[src/rtl/rv_mdu_pkg.sv]
// Shared types for the RV32M multiply/divide unit: funct3-encoded op codes,
// control-FSM states and operand signedness decode.
package rv_mdu_pkg;

  typedef enum logic [2:0] {
    MDU_MUL    = 3'd0,
    MDU_MULH   = 3'd1,
    MDU_MULHSU = 3'd2,
    MDU_MULHU  = 3'd3,
    MDU_DIV    = 3'd4,
    MDU_DIVU   = 3'd5,
    MDU_REM    = 3'd6,
    MDU_REMU   = 3'd7
  } mdu_op_e;

  typedef enum logic [1:0] {
    IDLE = 2'd0,
    CALC = 2'd1,
    DONE = 2'd2
  } mdu_state_e;

  function automatic logic is_signed_a(mdu_op_e op);
    return (op == MDU_MULH) || (op == MDU_MULHSU) || (op == MDU_DIV) || (op == MDU_REM);
  endfunction

  function automatic logic is_signed_b(mdu_op_e op);
    return (op == MDU_MULH) || (op == MDU_DIV) || (op == MDU_REM);
  endfunction

  function automatic logic is_div(mdu_op_e op);
    return op[2];
  endfunction

endpackage

[src/rtl/rv_mdu.sv]
// Iterative RV32M multiply/divide unit: radix-2 shift-add multiply and restoring
// divide on magnitudes, sharing one accumulator. Optional RV_MDU_EARLY_OUT_EN.
module rv_mdu
  import rv_mdu_pkg::*;
#(
  parameter int DPWIDTH = 32,
  parameter int CNTW    = $clog2(DPWIDTH) + 1
) (
  input  logic               clk,
  input  logic               rst,
  input  logic               start,
  input  logic [2:0]         op,
  input  logic [DPWIDTH-1:0] opa,
  input  logic [DPWIDTH-1:0] opb,
  output logic               busy,
  output logic               done,
  output logic [DPWIDTH-1:0] result
);

  localparam int W  = DPWIDTH;
  localparam int AW = 2 * W + 1;
  localparam logic [W-1:0] MINV = {1'b1, {(W-1){1'b0}}};

  mdu_state_e      state_q, state_d;
  mdu_op_e         op_q, op_d;
  logic [AW-1:0]   acc_q, acc_d;
  logic [W-1:0]    opnd_q, opnd_d;
  logic            neg_q, neg_d;
  logic [CNTW-1:0] cnt_q, cnt_d;
  logic [W-1:0]    result_q, result_d;

  // Operand decode at capture time
  mdu_op_e      op_in;
  logic         sa, sb;
  logic [W-1:0] mag_a, mag_b;
  logic         div_zero, div_ovf;

  assign op_in    = mdu_op_e'(op);
  assign sa       = is_signed_a(op_in) & opa[W-1];
  assign sb       = is_signed_b(op_in) & opb[W-1];
  assign mag_a    = sa ? -opa : opa;
  assign mag_b    = sb ? -opb : opb;
  assign div_zero = is_div(op_in) && (opb == '0);
  assign div_ovf  = ((op_in == MDU_DIV) || (op_in == MDU_REM)) && (opa == MINV) && (opb == '1);

  // Multiply step: low half holds the unconsumed multiplier, shifted out LSB first
  logic [W:0]    mul_sum;
  logic [AW-1:0] mul_next;
  assign mul_sum  = acc_q[AW-1:W] + {1'b0, (acc_q[0] ? opnd_q : {W{1'b0}})};
  assign mul_next = {mul_sum, acc_q[W-1:0]} >> 1;

  // Divide step: low half holds dividend bits, quotient bits enter at the LSB
  logic [AW-1:0] div_sh, div_next;
  logic [W:0]    div_hi, div_diff;
  logic          div_ge;
  assign div_sh   = acc_q << 1;
  assign div_hi   = div_sh[AW-1:W];
  assign div_ge   = div_hi >= {1'b0, opnd_q};
  assign div_diff = div_hi - {1'b0, opnd_q};
  assign div_next = div_ge ? {div_diff, div_sh[W-1:1], 1'b1} : div_sh;

  logic [AW-1:0] step_next, fin_acc;
  logic          early;
  assign step_next = is_div(op_q) ? div_next : mul_next;

`ifdef RV_MDU_EARLY_OUT_EN
  // Multiplier bits still waiting above the one consumed this cycle
  logic [W-1:0] rest_mask;
  assign rest_mask = ((W'(1) << cnt_q) - W'(1)) & ~W'(1);
  assign early     = !is_div(op_q) && ((acc_q[W-1:0] & rest_mask) == '0);
  assign fin_acc   = early ? (step_next >> (cnt_q - CNTW'(1))) : step_next;
`else
  assign early     = 1'b0;
  assign fin_acc   = step_next;
`endif

  // Sign correction of the finished accumulator
  logic [2*W-1:0] prod, prod_c;
  logic [W-1:0]   quo, rem, fin_res;
  assign prod   = fin_acc[2*W-1:0];
  assign prod_c = neg_q ? -prod : prod;
  assign quo    = fin_acc[W-1:0];
  assign rem    = fin_acc[2*W-1:W];

  always_comb begin
    fin_res = prod_c[2*W-1:W];
    case (op_q)
      MDU_MUL:             fin_res = prod_c[W-1:0];
      MDU_DIV, MDU_DIVU:   fin_res = neg_q ? -quo : quo;
      MDU_REM, MDU_REMU:   fin_res = neg_q ? -rem : rem;
      default:             fin_res = prod_c[2*W-1:W];
    endcase
  end

  logic unused_ok;
  assign unused_ok = fin_acc[AW-1];

  always_comb begin
    state_d  = state_q;
    op_d     = op_q;
    acc_d    = acc_q;
    opnd_d   = opnd_q;
    neg_d    = neg_q;
    cnt_d    = cnt_q;
    result_d = result_q;
    case (state_q)
      CALC: begin
        acc_d = step_next;
        cnt_d = cnt_q - CNTW'(1);
        if ((cnt_q == CNTW'(1)) || early) begin
          result_d = fin_res;
          cnt_d    = '0;
          state_d  = DONE;
        end
      end
      default: begin
        if (state_q == DONE) state_d = IDLE;
        if (start) begin
          if (div_zero) begin
            result_d = ((op_in == MDU_DIV) || (op_in == MDU_DIVU)) ? '1 : opa;
            state_d  = DONE;
          end else if (div_ovf) begin
            result_d = (op_in == MDU_DIV) ? opa : '0;
            state_d  = DONE;
          end else begin
            op_d    = op_in;
            neg_d   = ((op_in == MDU_REM) || (op_in == MDU_REMU)) ? sa : (sa ^ sb);
            acc_d   = {{(W+1){1'b0}}, (is_div(op_in) ? mag_a : mag_b)};
            opnd_d  = is_div(op_in) ? mag_b : mag_a;
            cnt_d   = CNTW'(W);
            state_d = CALC;
          end
        end
      end
    endcase
  end

  always_ff @(posedge clk) begin
    if (rst) begin
      state_q  <= IDLE;
      op_q     <= MDU_MUL;
      acc_q    <= '0;
      opnd_q   <= '0;
      neg_q    <= 1'b0;
      cnt_q    <= '0;
      result_q <= '0;
    end else begin
      state_q  <= state_d;
      op_q     <= op_d;
      acc_q    <= acc_d;
      opnd_q   <= opnd_d;
      neg_q    <= neg_d;
      cnt_q    <= cnt_d;
      result_q <= result_d;
    end
  end

  assign busy   = (state_q == CALC);
  assign done   = (state_q == DONE);
  assign result = result_q;

endmodule

[config.mk]
export PLATFORM = asap7
export DESIGN_NAME = rv_mdu
export DESIGN_NICKNAME = d
export VERILOG_FILES = /design/src/rtl/rv_mdu_pkg.sv /design/src/rtl/rv_mdu.sv
export SDC_FILE = /design/constraint.sdc
export NUM_CORES = 1
export LEC_CHECK = 0
export BUFFER_PORTS_ARGS = -buffer_cell BUFx2_ASAP7_75t_R
export CAP_MARGIN = 20
export CORE_MARGIN = 1.5
export CORE_UTILIZATION = 64
export CORNER = TC
export CTS_BUF_LIST = BUFx8_ASAP7_75t_R
export DETAILED_ROUTE_END_ITERATION = 6
export GPL_TIMING_DRIVEN = 1
export PLACE_DENSITY = 0.93
export SLEW_MARGIN = 20
export SYNTH_ARGS = -nofsm -noshare
export SYNTH_HDL_FRONTEND = slang
export SYNTH_SLANG_ARGS = --single-unit
[constraint.sdc]
# times in ps, capacitances in fF
create_clock -name clk -period 1115 [get_ports clk]
set_clock_uncertainty 10 [all_clocks]
set_input_delay 111.5 -clock clk [delete_from_list [all_inputs] [get_ports clk]]
set_output_delay 111.5 -clock clk [all_outputs]
set_load 1 [all_outputs]
[asap7_excerpts/config.mk]
# Some lines of asap7/config.mk
# The design's config.mk overrides what is set with ?=.
export DONT_USE_CELLS          = *x1p*_ASAP7* *xp*_ASAP7*
export DONT_USE_CELLS          += SDF* ICG*
export MIN_ROUTING_LAYER       ?= M2
export MIN_CLK_ROUTING_LAYER   ?= M4
export MAX_ROUTING_LAYER       ?= M7
[asap7_excerpts/tech.lef]
# Some lines of asap7/lef/asap7_tech_1x_201209.lef
LAYER M1
  TYPE ROUTING ;
  DIRECTION VERTICAL ;
  PITCH 0.036 ;
  WIDTH 0.018 ;
END M1
LAYER M2
  TYPE ROUTING ;
  DIRECTION HORIZONTAL ;
  WIDTH 0.018 ;
  PITCH 0.045 0.036 ;
END M2
LAYER M3
  TYPE ROUTING ;
  DIRECTION VERTICAL ;
  PITCH 0.036 ;
  WIDTH 0.018 ;
END M3
LAYER M4
  TYPE ROUTING ;
  DIRECTION HORIZONTAL ;
  PITCH 0.048 ;
  WIDTH 0.024 ;
END M4
LAYER M5
  TYPE ROUTING ;
  DIRECTION VERTICAL ;
  PITCH 0.048 ;
  WIDTH 0.024 ;
END M5
LAYER M6
  TYPE ROUTING ;
  DIRECTION HORIZONTAL ;
  PITCH 0.064 ;
  WIDTH 0.032 ;
END M6
LAYER M7
  TYPE ROUTING ;
  DIRECTION VERTICAL ;
  PITCH 0.064 ;
  WIDTH 0.032 ;
  TYPE ROUTING ;
  DIRECTION VERTICAL ;
END M7
# Some lines of asap7/lef/asap7sc7p5t_28_R_1x_220121a.lef
SITE asap7sc7p5t
  CLASS CORE ;
  SIZE 0.054 BY 0.270 ;
END asap7sc7p5t
[asap7_excerpts/setRC.tcl]
# Some lines of asap7/setRC.tcl
# kohm/um and fF/um, for estimates until the routed wires are extracted.
set_layer_rc -layer M2 -resistance 4.62311E-02 -capacitance 1.84542E-01
set_layer_rc -layer M3 -resistance 3.63251E-02 -capacitance 1.53955E-01
set_layer_rc -layer M4 -resistance 2.03083E-02 -capacitance 1.89434E-01
set_layer_rc -layer M5 -resistance 1.93005E-02 -capacitance 1.71593E-01
set_layer_rc -layer M6 -resistance 1.18619E-02 -capacitance 1.76146E-01
set_layer_rc -layer M7 -resistance 1.25311E-02 -capacitance 1.47030E-01
set_wire_rc -signal -resistance 3.23151E-02 -capacitance 1.73323E-01
set_wire_rc -clock -resistance 5.13971E-02 -capacitance 1.44549E-01
[asap7_excerpts/cells.lib]
/* Excerpt of the cell library that the flow read, with its values unchanged. Cells: for some kinds
   of gate, the type with the most total area after synthesis of the first run. It also covers part
   of the worst setup path after synthesis of the first run. Some of that path's arcs have their
   delay table, in full. Of an arc's conditions, only those that set its delay on the path are kept.
   All files have the units and conditions of the first. Everything else is left out. */
/* asap7/lib/NLDM/asap7sc7p5t_AO_RVT_TT_nldm_211120.lib.gz */
library (asap7sc7p5t_AO_RVT_TT_nldm_211120) {
  delay_model : table_lookup;
  capacitive_load_unit (1,ff);
  leakage_power_unit : "1pW";
  time_unit : "1ps";
  voltage_unit : "1V";
  input_threshold_pct_fall : 50;
  input_threshold_pct_rise : 50;
  nom_temperature : 25;
  nom_voltage : 0.7;
  output_threshold_pct_fall : 50;
  output_threshold_pct_rise : 50;
  slew_lower_threshold_pct_fall : 10;
  slew_lower_threshold_pct_rise : 10;
  slew_upper_threshold_pct_fall : 90;
  slew_upper_threshold_pct_rise : 90;
  operating_conditions (PVT_0P7V_25C) {
    process : 1;
    temperature : 25;
    voltage : 0.7;
  }
  lu_table_template (delay_template_7x7_x1) {
    variable_1 : input_net_transition;
    variable_2 : total_output_net_capacitance;
  }
  cell (AO21x1_ASAP7_75t_R) {
    area : 0.08748;
    leakage_power () {
      value : 121.333;
    }
    pin (Y) {
      direction : output;
      function : "(A1 * A2) + (B)";
    }
    pin (A1) {
      direction : input;
      capacitance : 0.556025;
    }
    pin (A2) {
      direction : input;
      capacitance : 0.57002;
    }
    pin (B) {
      direction : input;
      capacitance : 0.570737;
    }
  }
  cell (AO32x1_ASAP7_75t_R) {
    area : 0.11664;
    pin (Y) {
      direction : output;
      function : "(A1 * A2 * A3) + (B1 * B2)";
      timing () {
        related_pin : "B1";
        timing_sense : positive_unate;
        timing_type : combinational;
        when : "(A1 * A2 * !A3 * B2)";
        cell_fall (delay_template_7x7_x1) {
          index_1 ("5, 10, 20, 40, 80, 160, 320");
          index_2 ("0.72, 1.44, 2.88, 5.76, 11.52, 23.04, 46.08");
          values ( \
            "28.1341, 31.5512, 37.2721, 47.3542, 66.3508, 103.86, 178.565", \
            "29.5465, 33.0748, 38.6973, 48.7076, 67.7304, 105.217, 179.944", \
            "32.463, 35.9005, 41.6236, 51.7072, 70.7364, 108.23, 182.956", \
            "38.9899, 42.4135, 48.0494, 58.1368, 77.1739, 114.661, 189.391", \
            "48.9623, 52.5583, 58.47, 68.7545, 87.906, 125.388, 200.053", \
            "62.83, 66.6937, 72.8497, 83.2436, 102.449, 140.196, 214.97", \
            "81.551, 85.9403, 92.5826, 103.306, 122.666, 160.253, 235.285" \
          );
        }
      }
    }
    pin (A1) {
      direction : input;
      capacitance : 0.502399;
    }
    pin (A2) {
      direction : input;
      capacitance : 0.416872;
    }
    pin (A3) {
      direction : input;
      capacitance : 0.465327;
    }
    pin (B1) {
      direction : input;
      capacitance : 0.443051;
    }
    pin (B2) {
      direction : input;
      capacitance : 0.401133;
    }
  }
}
/* asap7/lib/NLDM/asap7sc7p5t_INVBUF_RVT_TT_nldm_220122.lib.gz */
library (asap7sc7p5t_INVBUF_RVT_TT_nldm_211120) {
  lu_table_template (delay_template_7x7_x1) {
    variable_1 : input_net_transition;
    variable_2 : total_output_net_capacitance;
  }
  cell (BUFx2_ASAP7_75t_R) {
    area : 0.0729;
    leakage_power () {
      value : 136.426;
    }
    pin (Y) {
      direction : output;
      function : "A";
      timing () {
        related_pin : "A";
        timing_sense : positive_unate;
        timing_type : combinational;
        cell_fall (delay_template_7x7_x1) {
          index_1 ("5, 10, 20, 40, 80, 160, 320");
          index_2 ("1.44, 2.88, 5.76, 11.52, 23.04, 46.08, 92.16");
          values ( \
            "18.469, 21.5177, 26.7805, 36.4587, 55.2937, 92.8053, 167.651", \
            "20.1543, 23.2247, 28.4881, 38.1668, 57.0363, 94.5265, 169.396", \
            "23.8343, 26.8191, 32.0155, 41.7962, 60.6564, 98.2173, 173.081", \
            "30.2713, 33.4216, 38.7057, 48.4234, 67.1997, 104.667, 179.54", \
            "39.1506, 42.5447, 48.1008, 57.9234, 76.8625, 114.324, 189.127", \
            "51.4428, 55.2048, 61.1634, 71.2342, 90.1515, 127.804, 202.553", \
            "67.8243, 72.1925, 78.8022, 89.4095, 108.375, 145.638, 220.33" \
          );
        }
      }
    }
    pin (A) {
      direction : input;
      capacitance : 0.534279;
    }
  }
}
/* asap7/lib/NLDM/asap7sc7p5t_OA_RVT_TT_nldm_211120.lib.gz */
library (asap7sc7p5t_OA_RVT_TT_nldm_211120) {
  cell (OA21x2_ASAP7_75t_R) {
    area : 0.10206;
    leakage_power () {
      value : 177.822;
    }
    pin (Y) {
      direction : output;
      function : "(A1 * B) + (A2 * B)";
    }
    pin (A1) {
      direction : input;
      capacitance : 0.554684;
    }
    pin (A2) {
      direction : input;
      capacitance : 0.584891;
    }
    pin (B) {
      direction : input;
      capacitance : 0.572654;
    }
  }
}
/* asap7/lib/NLDM/asap7sc7p5t_SEQ_RVT_TT_nldm_220123.lib */
library (asap7sc7p5t_SEQ_RVT_TT_nldm_220123) {
  cell (DFFHQNx1_ASAP7_75t_R) {
    area : 0.2916;
    leakage_power () {
      value : 229.737;
    }
    pin (QN) {
      direction : output;
      function : "IQN";
    }
    pin (CLK) {
      direction : input;
      capacitance : 0.474736;
    }
    pin (D) {
      direction : input;
      capacitance : 0.558822;
    }
    ff (IQN,IQNN) {
      clocked_on : "CLK";
      next_state : "!D";
    }
  }
}
/* asap7/lib/NLDM/asap7sc7p5t_SIMPLE_RVT_TT_nldm_211120.lib.gz */
library (asap7sc7p5t_SIMPLE_RVT_TT_nldm_211120) {
  lu_table_template (delay_template_7x7_x1) {
    variable_1 : input_net_transition;
    variable_2 : total_output_net_capacitance;
  }
  cell (FAx1_ASAP7_75t_R) {
    area : 0.20412;
    pin (CON) {
      direction : output;
      function : "(!A * !B) + (!A * !CI) + (!B * !CI)";
      timing () {
        related_pin : "B";
        timing_sense : negative_unate;
        timing_type : combinational;
        when : "(!A * CI)";
        cell_rise (delay_template_7x7_x1) {
          index_1 ("5, 10, 20, 40, 80, 160, 320");
          index_2 ("0.72, 1.44, 2.88, 5.76, 11.52, 23.04, 46.08");
          values ( \
            "20.7294, 26.5292, 37.8687, 60.2859, 104.902, 193.974, 371.953", \
            "22.0323, 27.8644, 39.2851, 61.7625, 106.419, 195.523, 373.518", \
            "25.1712, 31.0582, 42.4856, 65.0766, 109.92, 198.8, 376.758", \
            "31.3969, 37.3889, 48.8179, 71.462, 115.987, 204.983, 383.017", \
            "40.8673, 48.7859, 62.1696, 84.9943, 129.449, 218.753, 396.811", \
            "53.9354, 64.2032, 82.0379, 110.416, 156.685, 245.6, 424.186", \
            "71.8345, 85.1595, 108.977, 146.849, 206.758, 299.772, 477.498" \
          );
        }
      }
    }
    pin (SN) {
      direction : output;
      function : "(A * B * !CI) + (A * !B * CI) + (!A * B * CI) + (!A * !B * !CI)";
    }
    pin (A) {
      direction : input;
      capacitance : 1.82696;
    }
    pin (B) {
      direction : input;
      capacitance : 1.99671;
    }
    pin (CI) {
      direction : input;
      capacitance : 1.49446;
    }
  }
  cell (XNOR2x2_ASAP7_75t_R) {
    area : 0.16038;
    leakage_power () {
      value : 236.537;
    }
    pin (Y) {
      direction : output;
      function : "(A * B) + (!A * !B)";
    }
    pin (A) {
      direction : input;
      capacitance : 0.972655;
    }
    pin (B) {
      direction : input;
      capacitance : 0.940348;
    }
  }
}
Cells and area after synthesis of the first run, for the excerpt's cell types --
Cells by type:
- DFFHQNx1 | count 141, area of all instances 41.116 µm²
- XNOR2x2 | count 190, area of all instances 30.472 µm²
- AO21x1 | count 231, area of all instances 20.208 µm²
- OA21x2 | count 155, area of all instances 15.819 µm²
- BUFx2 | count 209, area of all instances 15.236 µm²
- AO32x1 | count 22, area of all instances 2.566 µm²
- FAx1 | count 2, area of all instances 0.408 µm²
- other types (38) | count 1583, area of all instances 164.156 µm²
- all cells | count 2533, area of all instances 289.982 µm²

Slew, load and delay along the worst setup path after synthesis of the first run --
Ideal clock, no wire load.
Launch: kind reg-to-reg, launch clock arrival 0.0 ps
Arc by arc:
- DFFHQNx1 | pins CLK->QN, edges rise->fall, slew at the input 0.0 ps, load 0.53 fF, arc delay 42.3 ps
- BUFx2 | pins A->Y, edges fall->fall, slew at the input 17.1 ps, load 4.44 fF, arc delay 28.6 ps
- BUFx2 | pins A->Y, edges fall->fall, slew at the input 19.5 ps, load 7.68 fF, arc delay 35.1 ps
- BUFx2 | pins A->Y, edges fall->fall, slew at the input 30.0 ps, load 6.68 fF, arc delay 36.9 ps
- BUFx2 | pins A->Y, edges fall->fall, slew at the input 27.0 ps, load 8.52 fF, arc delay 39.0 ps
- BUFx2 | pins A->Y, edges fall->fall, slew at the input 32.9 ps, load 7.73 fF, arc delay 39.6 ps
- BUFx2 | pins A->Y, edges fall->fall, slew at the input 30.4 ps, load 8.84 fF, arc delay 40.7 ps
- BUFx2 | pins A->Y, edges fall->fall, slew at the input 34.0 ps, load 8.33 fF, arc delay 41.0 ps
- OR2x2 | pins B->Y, edges fall->fall, slew at the input 32.4 ps, load 2.00 fF, arc delay 32.3 ps
- FAx1 | pins B->CON, edges fall->rise, slew at the input 13.5 ps, load 1.56 fF, arc delay 30.0 ps
- INVx1 | pins A->Y, edges rise->fall, slew at the input 53.5 ps, load 2.29 fF, arc delay 24.4 ps
- OA21x2 | pins A2->Y, edges fall->fall, slew at the input 27.3 ps, load 0.55 fF, arc delay 28.3 ps
- OR3x1 | pins C->Y, edges fall->fall, slew at the input 8.7 ps, load 1.00 fF, arc delay 30.2 ps
- AO33x2 | pins A3->Y, edges fall->fall, slew at the input 14.1 ps, load 3.31 fF, arc delay 49.7 ps
- AO211x2 | pins A1->Y, edges fall->fall, slew at the input 22.0 ps, load 2.05 fF, arc delay 28.8 ps
- OA211x2 | pins A1->Y, edges fall->fall, slew at the input 12.8 ps, load 0.97 fF, arc delay 32.3 ps
- XNOR2x2 | pins A->Y, edges fall->fall, slew at the input 14.0 ps, load 0.44 fF, arc delay 26.7 ps
- AO32x1 | pins B1->Y, edges fall->fall, slew at the input 8.6 ps, load 1.13 fF, arc delay 31.2 ps
- AOI21x1 | pins B->Y, edges fall->rise, slew at the input 14.6 ps, load 5.18 fF, arc delay 30.9 ps
- AND5x1 | pins D->Y, edges rise->rise, slew at the input 51.2 ps, load 2.70 fF, arc delay 55.0 ps
- AND5x1 | pins B->Y, edges rise->rise, slew at the input 33.8 ps, load 1.99 fF, arc delay 48.2 ps
- OA21x2 | pins A2->Y, edges rise->rise, slew at the input 27.6 ps, load 0.97 fF, arc delay 25.9 ps
- XOR2x2 | pins B->Y, edges rise->fall, slew at the input 10.7 ps, load 0.52 fF, arc delay 26.0 ps
- AO221x1 | pins B1->Y, edges fall->fall, slew at the input 9.1 ps, load 0.88 fF, arc delay 28.7 ps
- AOI221x1 | pins B1->Y, edges fall->rise, slew at the input 13.4 ps, load 0.56 fF, arc delay 14.3 ps
At the end point: arrival time 846.2 ps, data required time 1084.3 ps, path slack 238.1 ps

==> metrics, run 1 <==
status=complete, no violations; Net Count, Synth=2,605; leakage power=0.273 µW; register bit total from synthesis=141; unique cell type count in the Yosys netlist=45; post-synth top area share=14.2%; row count=78; PwrDens=around 2300 nW/µm²; H-Tree Level Count=4; ys flop type=DFFHQNx1; CP startpoint kind=flip-flop; largest area contributor in the netlist=DFFHQNx1; hpwl dp=6.07 mm; minimum clock period=838 ps; Longest Clk Path Bufs=2; commonest cells in the netlist=AO21x1, BUFx2, XNOR2x2; CTS tree=done; # Post-CTS Setup Buffers=0; share of layout cells above drive strength 1=41.6%; average via count per standard cell=9.61; Worst EP required=around 1200 ps; CTS resizes=0; Area contributors post-synth=DFFHQNx1, XNOR2x2, AO21x1; worst-margin pin slew=roughly 240 ps; Area Growth Syn to Fin=1.77%; Die W=24.3 µm; antenna-violating nets left=0; cells after synthesis=2,533; Placer Congestion=0.663; Final period util=75.2%; Critical Path End Type=flip-flop; clock latency on the worst-skew pair=70 ps; xor/xnor share of the synthesized area=13.7%; placed cells=2,590; number of global-route vias before repair=~22,000; final hold vios=0; top-count cell post-synth=AO21x1; IO Count=104; wire length of the first global-routing pass=11.8 mm; FMAX=1.19 GHz; relative slew slack=24.7%; Pins Over Slew Limit=0; CTS Hold Bufs=0; CP Max Fanout=61; 1st-iter DRT viols=roughly 840; clk slew on worst S/H paths=20 ps; die area=590 µm²; Final Setup Violations=0; die height=24.3 µm; total gr overflow=0; sequential element share of the synthesized area=14.2%; Worst Hold Class=reg -> reg; unrepaired setup endpoints after global routing=false; # DRC=0; 1st-pass router iterations=7; TritonCTS Buffers=17; clk sinks=~140; largest family of logic cells by synthesized area=compound AO/OA/AOI/OAI gates; Post-Route Setup TNS=0 ps; asr flop ratio synth=0%; Min Hold Slack=50.3 ps; # nets final=approximately 2,500; final wirelength=8.03 mm; critical path arrival=880 ps; Antenna diodes=0; yosys synthesis warning count=1; max-cap violations=0; port bufs=103; root buf cell=BUFx8; CP Class=reg -> reg; Routed WL per cell=around 3 µm; core box area=approximately 450 µm²; Synth Cell Area=290 µm²; post-synthesis compound-gate area fraction=32.6%; Mean Syn Cell Area=0.114 µm²; Layout Cells excl Fill=2,627; Total GRT Usage=15.5%; Adder-Cell Fraction of Synth Area=1.91%; Worst VDD drop=1150 µV; largest net degree at the start of global routing=102; Simple-Gate Fraction of Synth Area=a little under a third; Vias=25,240; Starting Density=64.9%
path summary, 6_finish.rpt:
kind / start / slack [ps] / endpoint / cells past startpoint
worst max-delay path: acc_q[0] / 277 / result[28] / 16
worst min-delay path: result[17] / 50 / result[17] / 1
worst max register to register: acc_q[0] / 277 / result[28] / 16
worst min register to register: result[17] / 50 / result[17] / 1
kinds of logic (layout without fill, tap and decap cells):
kind of cell / after synthesis / count (layout)
adders and majority gates: 41 / 41
AOI/OAI and AO/OA: 818 / 818
xor gates and xnor gates: 248 / 248
DFF: 141 / 141
and+or+nand+nor: 943 / 943
buffers and inverters: 342 / 280
flip-flops by register name, indices dropped and copies added, names as in the netlist:
| name | flops |
|---|---|
| state_q | 2 |
| cnt_q | 6 |
| acc_q | 65 |
| result | 32 |
| opnd_q | 32 |
| op_q | 3 |
| neg_q | 1 |
per-layer routing:
layer / part of all wire, % / routed length, µm / vias to the layer above / track usage (%)
M1: - / - / 8974 / -
M2: 28 / 2290 / 13191 / 33.1
M3: 48 / 3850 / 2710 / 31.5
M4: 18 / 1440 / 345 / 6.26
M5: 5.3 / 428 / 18 / 4.95
M6: 0.25 / 20 / 2 / 0
M7: 0 / 0 / - / 0
through the flow:
stage | total power [µW] | setup slack [ps] | utilization (%) | instance area, µm²
after floorplan | 485 | 238 | - | 290
after global placement | 521 | 286 | 64.3 | 288
after detailed placement | 527 | 278 | 64.3 | 288
after CTS | 659 | 324 | 65.7 | 294
after global routing | 682 | 281 | 66.0 | 295
final | 670 | 277 | 66.0 | 295
power breakdown:
part           internal, µW  leakage, µW  switching [µW]  total, µW
clock network          61.4      0.00630            76.9        138
registers               167       0.0317            25.5        193
logic                   163        0.235             176        339
total                   391        0.273             279        670
layout make-up:
type	count	area, µm²
inverters	125	5.60
clock inverters	15	3.21
fillers	2071	152
flip-flops and latches	141	41.2
multi-input cells	2050	227
well taps	156	4.55
repair buffers	123	10.4
clock buffers	17	2.97
layout by cell type (no fill, tap or decap), types with 115 or more instances in the layout:
cell type | Yosys | routed
AND3x1 | 115 | 115
OR3x1 | 160 | 160
AO21x1 | 231 | 231
NAND2x1 | 138 | 138
OA21x2 | 155 | 155
AND2x2 | 167 | 167
INVx1 | 123 | 120
XNOR2x2 | 190 | 190
OA211x2 | 117 | 117
DFFHQNx1 | 141 | 138
worst max-delay path, stage by stage, from the launching register on:
cell and delay [ps]:
DFFHQNx3 119, BUFx6f 54, BUFx24 55, OR5x1 60, AO33x2 47, OR3x1 35, OR2x2 26, OA211x2 38
XNOR2x2 28, AO32x1 33, AOI21x1 41, AND5x1 61, AND5x1 52, OA21x2 27, XOR2x2 27, AO221x1 31
AOI221x1 16
No activity file was read; power rests on OpenSTA's default activity.
==> run 2: changes to the inputs <==
CORE_UTILIZATION = 58   (was 64)
PLACE_DENSITY = 0.89   (was 0.93)
clock period = 760 ps   (was 1115 ps; I/O delays follow)
==> metrics, run 2 (same netlist as run 1, synthesis figures left out) <==
Worst Hold Class=in -> reg; Placer Congestion=0.641; Largest register FFs=65; CP Class=reg -> reg; worst reg2reg path depth=16; Routed WL per cell=3.04 µm; die height=25.4 µm; Switch Pwr=approximately 410 µW; sequential share of power=26.6%; Total GRT Usage=14.7%; share of layout cells above drive strength 1=a little over two fifths; CP Depth=16; final hold vios=0; Buf/Inv on CP=2; final wirelength=~8.3 mm; family with the most delay on the worst path=simple AND/OR/NAND/NOR gates; row count=82; wire length of the first global-routing pass=12.1 mm; Gate power share=53.2%; PnR worst setup slack=-14.8 ps; Worst path slowest cell=DFFHQNx3; Design Power=998 µW; Hold Crit Depth=2; CP Max Fanout=81; Area Growth Syn to Fin=4.33%; largest register by flop count=acc_q; # DRC=0; die area=643 µm²; worst-margin pin slew=228 ps; minimum clock period=about 770 ps; clk sinks=between 100 and 150; Worst EP required=796 ps; failing checks=setup timing; port bufs=103; number of global-route vias before repair=around 22,000; # nets final=between 2,000 and 3,000; root buf cell=BUFx8; Layout Cells excl Fill=2,713; commonest non-fill, non-tap cells in the layout=AO21x1, XNOR2x2, AND2x2, OR3x1, OA21x2; Antenna diodes=0; wire length on M3=slightly above 4 mm; H-Tree Level Count=4; CP peak stage delay=between 80 and 90 ps; CTS tree=done; fillcell total=between 2,000 and 2,500; Critical Path End Type=flip-flop; CP cell instances=BUFx10 -> BUFx16f -> OR5x1 -> AND3x1 -> OR4x1 -> AND2x2 -> OA211x2 -> XNOR2x2 -> AO32x1 -> AOI21x1 -> AND5x2 -> AND5x2 -> OA21x2 -> XOR2x2 -> AO221x1 -> AOI221x1; IO Count=104; Worst VDD drop=2220 µV; most used cell, CP=AND5x2; hpwl dp=6.37 mm; FMAX=1.29 GHz; Post-Route Setup TNS=-55.9 ps; Final Setup Violations=6; Starting Density=58.7%; leakage power=0.287 µW; max-cap violations=0; placed cells=2,675; M2 Wirelength=2.36 mm; antenna-violating nets left=0; Final period util=102%; Post-DP Area=295 µm²; commonest non-fill, non-tap cell in the layout=AO21x1; clk slew on worst S/H paths=20 ps; Clock Power Share=20.3%; total gr overflow=0; highest metal used=M6; Internal Pwr Total=584 µW; WL M4=1.45 mm; status=complete, but fails checks; pre-CTS setup slack=-0.812 ps; PwrDens=~3300 nW/µm²; CP startpoint kind=flip-flop; Die W=25.4 µm; largest net degree at the start of global routing=about 120; Switching Share=41.5%; relative slew slack=28.8%; clock latency on the worst-skew pair=~67 ps; fin area=303 µm²; core box area=494 µm²; 1st-pass router iterations=5; critical path arrival=between 800 and 900 ps; 1st-iter DRT viols=786; average via count per standard cell=between 9 and 10; Vias=around 26,000; unrepaired setup endpoints after global routing=false; Longest Clk Path Bufs=2; Pins Over Slew Limit=0; TritonCTS Buffers=17
[run 2: changes by cell type in the layout (fill, tap and decap cells not counted), sizes merged]
cell	change
BUF	+78
[run 2: final cells by class]
type / instances / area, µm² / share of cell area (%)
flip-flops and latches: 141 / 41.2 / 13.6
inverters: 125 / 5.60 / 1.85
clock buffers: 17 / 2.97 / 0.983
multi-input cells: 2050 / 228 / 75.2
well taps: 164 / 4.78 / 1.58
clock inverters: 15 / 3.18 / 1.05
repair buffers: 201 / 17.2 / 5.70
[run 2: timing repair]
| item | CTS | global route |
|---|---|---|
| setup buffers | 0 | 3 |
| setup endpoints to repair | 0 | 8 |
| resized for setup | 0 | 4 |
| hold endpoints to repair | 0 | 0 |
| hold buffers | 0 | 0 |
[run 2: final timing paths]
check | start | to | slack (ps)
setup / recovery | acc_q[0] | result[28] | -15
hold / removal | op[0] | op_q[0] | 41
setup reg to reg | acc_q[0] | result[28] | -15
hold reg to reg | result[17] | result[17] | 50
[run 2: per-stage QoR]
stage                     utilization, %  hold slack, ps
after floorplan                        -            46.3
after global placement              59.8            48.9
after detailed placement            59.8            51.5
after CTS                           61.1            38.8
after global routing                61.3            38.0
final                               61.3            40.6
[run 2: layer usage]
metal / vias to the layer above / GRT usage, %
M3: 2794 / 30.5
M5: 16 / 3.86
M1: 9130 / -
M4: 318 / 4.87
M2: 13701 / 32.1
M6: 0 / 0
M7: - / 0
[run 2: power by group through the flow]
stage               Sequential (µW)  Combinational, µW  Clock (µW)
floorplan                       266                448           0
global placement                272                506           0
detailed placement              273                514           0
CTS                             265                516         200
global route                    266                542         207
finish                          265                531         203
==> run 3: changes to the inputs <==
CORE_UTILIZATION = 64   (was 58)
PLACE_DENSITY = 0.93   (was 0.89)
clock period = 806 ps   (was 760 ps; I/O delays follow)
==> metrics, run 3 (same netlist as run 1, synthesis figures left out) <==
status=complete, no violations; sequential share of power=27.2%; Longest Clk Path Bufs=2; Worst EP required=857 ps; root buf cell=BUFx8; Worst VDD drop=~2000 µV; Total GRT Usage=15.9%; average via count per standard cell=9.64; Largest register FFs=65; CP Max Fanout=23; Starting Density=64.9%; CP Launch Point=opnd_q[0]; Worst Hold Class=in -> reg; clk slew on worst S/H paths=20 ps; Internal Pwr Total=around 540 µW; TritonCTS Buffers=17; critical path arrival=827 ps; worst-margin pin slew=262 ps; # DRC=0; # nets final=between 2,000 and 3,000; Area Growth Syn to Fin=2.62%; Vias=25,660; CP Class=reg -> reg; CP peak stage delay=74 ps; fillcell total=1,958; commonest non-fill, non-tap cell in the layout=AO21x1; 1st-pass router iterations=7; # Post-CTS Setup Buffers=0; port bufs=103; Antenna diodes=0; pre-CTS setup slack=roughly 19 ps; Placer Congestion=0.659; Die W=24.3 µm; antenna-violating nets left=0; unrepaired setup endpoints after global routing=false; die height=24.3 µm; Final Setup Violations=0; CP startpoint kind=flip-flop; Gate power share=between 50% and 60%; Hold Startpoint=op[0]; reg2reg start=opnd_q[0]; number of global-route vias before repair=between 20,000 and 25,000; die area=about 590 µm²; CP cell instances=INVx1 -> AND2x2 -> FAx1 -> MAJx2 -> OA21x2 -> AOI21x1 -> OA21x2 -> OR3x1 -> BUFx6f -> AND4x1 -> AO221x1 -> AND4x1 -> AND4x1 -> OR2x2 -> XOR2x2 -> AO221x1 -> AO21x1 -> OA211x2; 1st-iter DRT viols=832; Clock Power Share=20.3%; commonest non-fill, non-tap cells in the layout=AO21x1, XNOR2x2, AND2x2, OR3x1, OA21x2; largest net degree at the start of global routing=98; Switching Share=41.4%; CTS resizes=0; Critical Path End Type=flip-flop; Buf/Inv on CP=2; Post-Route Setup TNS=0 ps; clock latency on the worst-skew pair=about 70 ps; register cell area after layout=41.2 µm²; H-Tree Level Count=4; Final period util=96.2%; Routed WL per cell=3.06 µm; final hold vios=0; final wirelength=slightly above 8 mm; total gr overflow=0; Pins Over Slew Limit=0; hpwl dp=just over 6 mm; most used cell, CP=AND4x1; largest register by flop count=acc_q; minimum clock period=775 ps; clk sinks=141; Worst path slowest cell=DFFHQNx1; IO Count=104; Switch Pwr=386 µW; PwrDens=3130 nW/µm²; area of the multi-input gates=227 µm²; FMAX=1.29 GHz; relative slew slack=18.3%; max-cap violations=0; share of layout cells above drive strength 1=42.4%; leakage power=0.277 µW; CTS tree=done; family with the most delay on the worst path=simple AND/OR/NAND/NOR gates; row count=just under 80; core box area=447 µm²; wire length of the first global-routing pass=12.0 mm; CTS Hold Bufs=0; Min Hold Slack=approximately 41 ps; PnR worst setup slack=between 30 and 40 ps
run 3: cell count changes in the layout (fill, tap and decap cells not counted), moves of 2 or more:
| cell | previous run | this run |
|---|---|---|
| BUFx3 | 87 | 48 |
| INVx8 | 3 | 1 |
| INVx6 | 1 | 4 |
| BUFx8 | 20 | 17 |
| CKINVDCx8 | 0 | 2 |
| BUFx10 | 2 | 0 |
run 3: cell type report:
type | instances | share of cell area (%)
multi-input combinational | 2050 | 76.4
clock inverter | 15 | 1.06
tap | 156 | 1.53
inverter | 125 | 1.88
clock buffer | 17 | 1.00
timing repair buffer | 157 | 4.28
sequential | 141 | 13.8
run 3: path summary, 6_finish.rpt:
kind | endpoint | slack, ps | depth (start not counted)
worst max register to register | result[12] | 31 | 18
worst min register to register | result[17] | 49 | 1
worst min-delay path | op_q[0] | 41 | 2
worst max-delay path | result[12] | 31 | 18
run 3: worst register-to-register path: stages (launching register included):
cell      delay [ps]
DFFHQNx1          74
INVx1             26
AND2x2            27
FAx1              24
MAJx2             38
OA21x2            30
AOI21x1           30
OA21x2            40
OR3x1             60
BUFx6f            46
AND4x1            44
AO221x1           41
AND4x1            64
AND4x1            57
OR2x2             36
XOR2x2            29
AO221x1           35
AO21x1            23
OA211x2           34
run 3: per-layer routing:
metal / wire length (µm) / GRT usage [%] / share of wire [%] / up-vias
M2: 2280 / 34.2 / 28 / 13413
M4: 1520 / 5.75 / 19 / 326
M5: 381 / 4.55 / 4.7 / 18
M6: 19 / 0 / 0.23 / 0
M1: - / - / - / 9042
M7: 0 / 0 / 0 / -
M3: 3940 / 32.6 / 48 / 2861
run 3: power by group through the flow:
stage | Clock (µW) | Sequential [µW] | Combinational (µW)
global route | 194 | 254 | 498
detailed placement | 0 | 261 | 474
finish | 189 | 253 | 488
CTS | 187 | 253 | 476
global placement | 0 | 260 | 467
floorplan | 0 | 251 | 421
run 3: per-stage QoR:
step           cell area, µm²  power [µW]  instances  util (%)
6_report                  298         930       2661      66.6
5_1_grt                   298         946       2661      66.6
4_1_cts                   298         917       2661      66.6
3_3_place_gp              291         727       2629      65.2
2_1_floorplan             290         672       2533         -
3_5_place_dp              291         735       2629      65.2
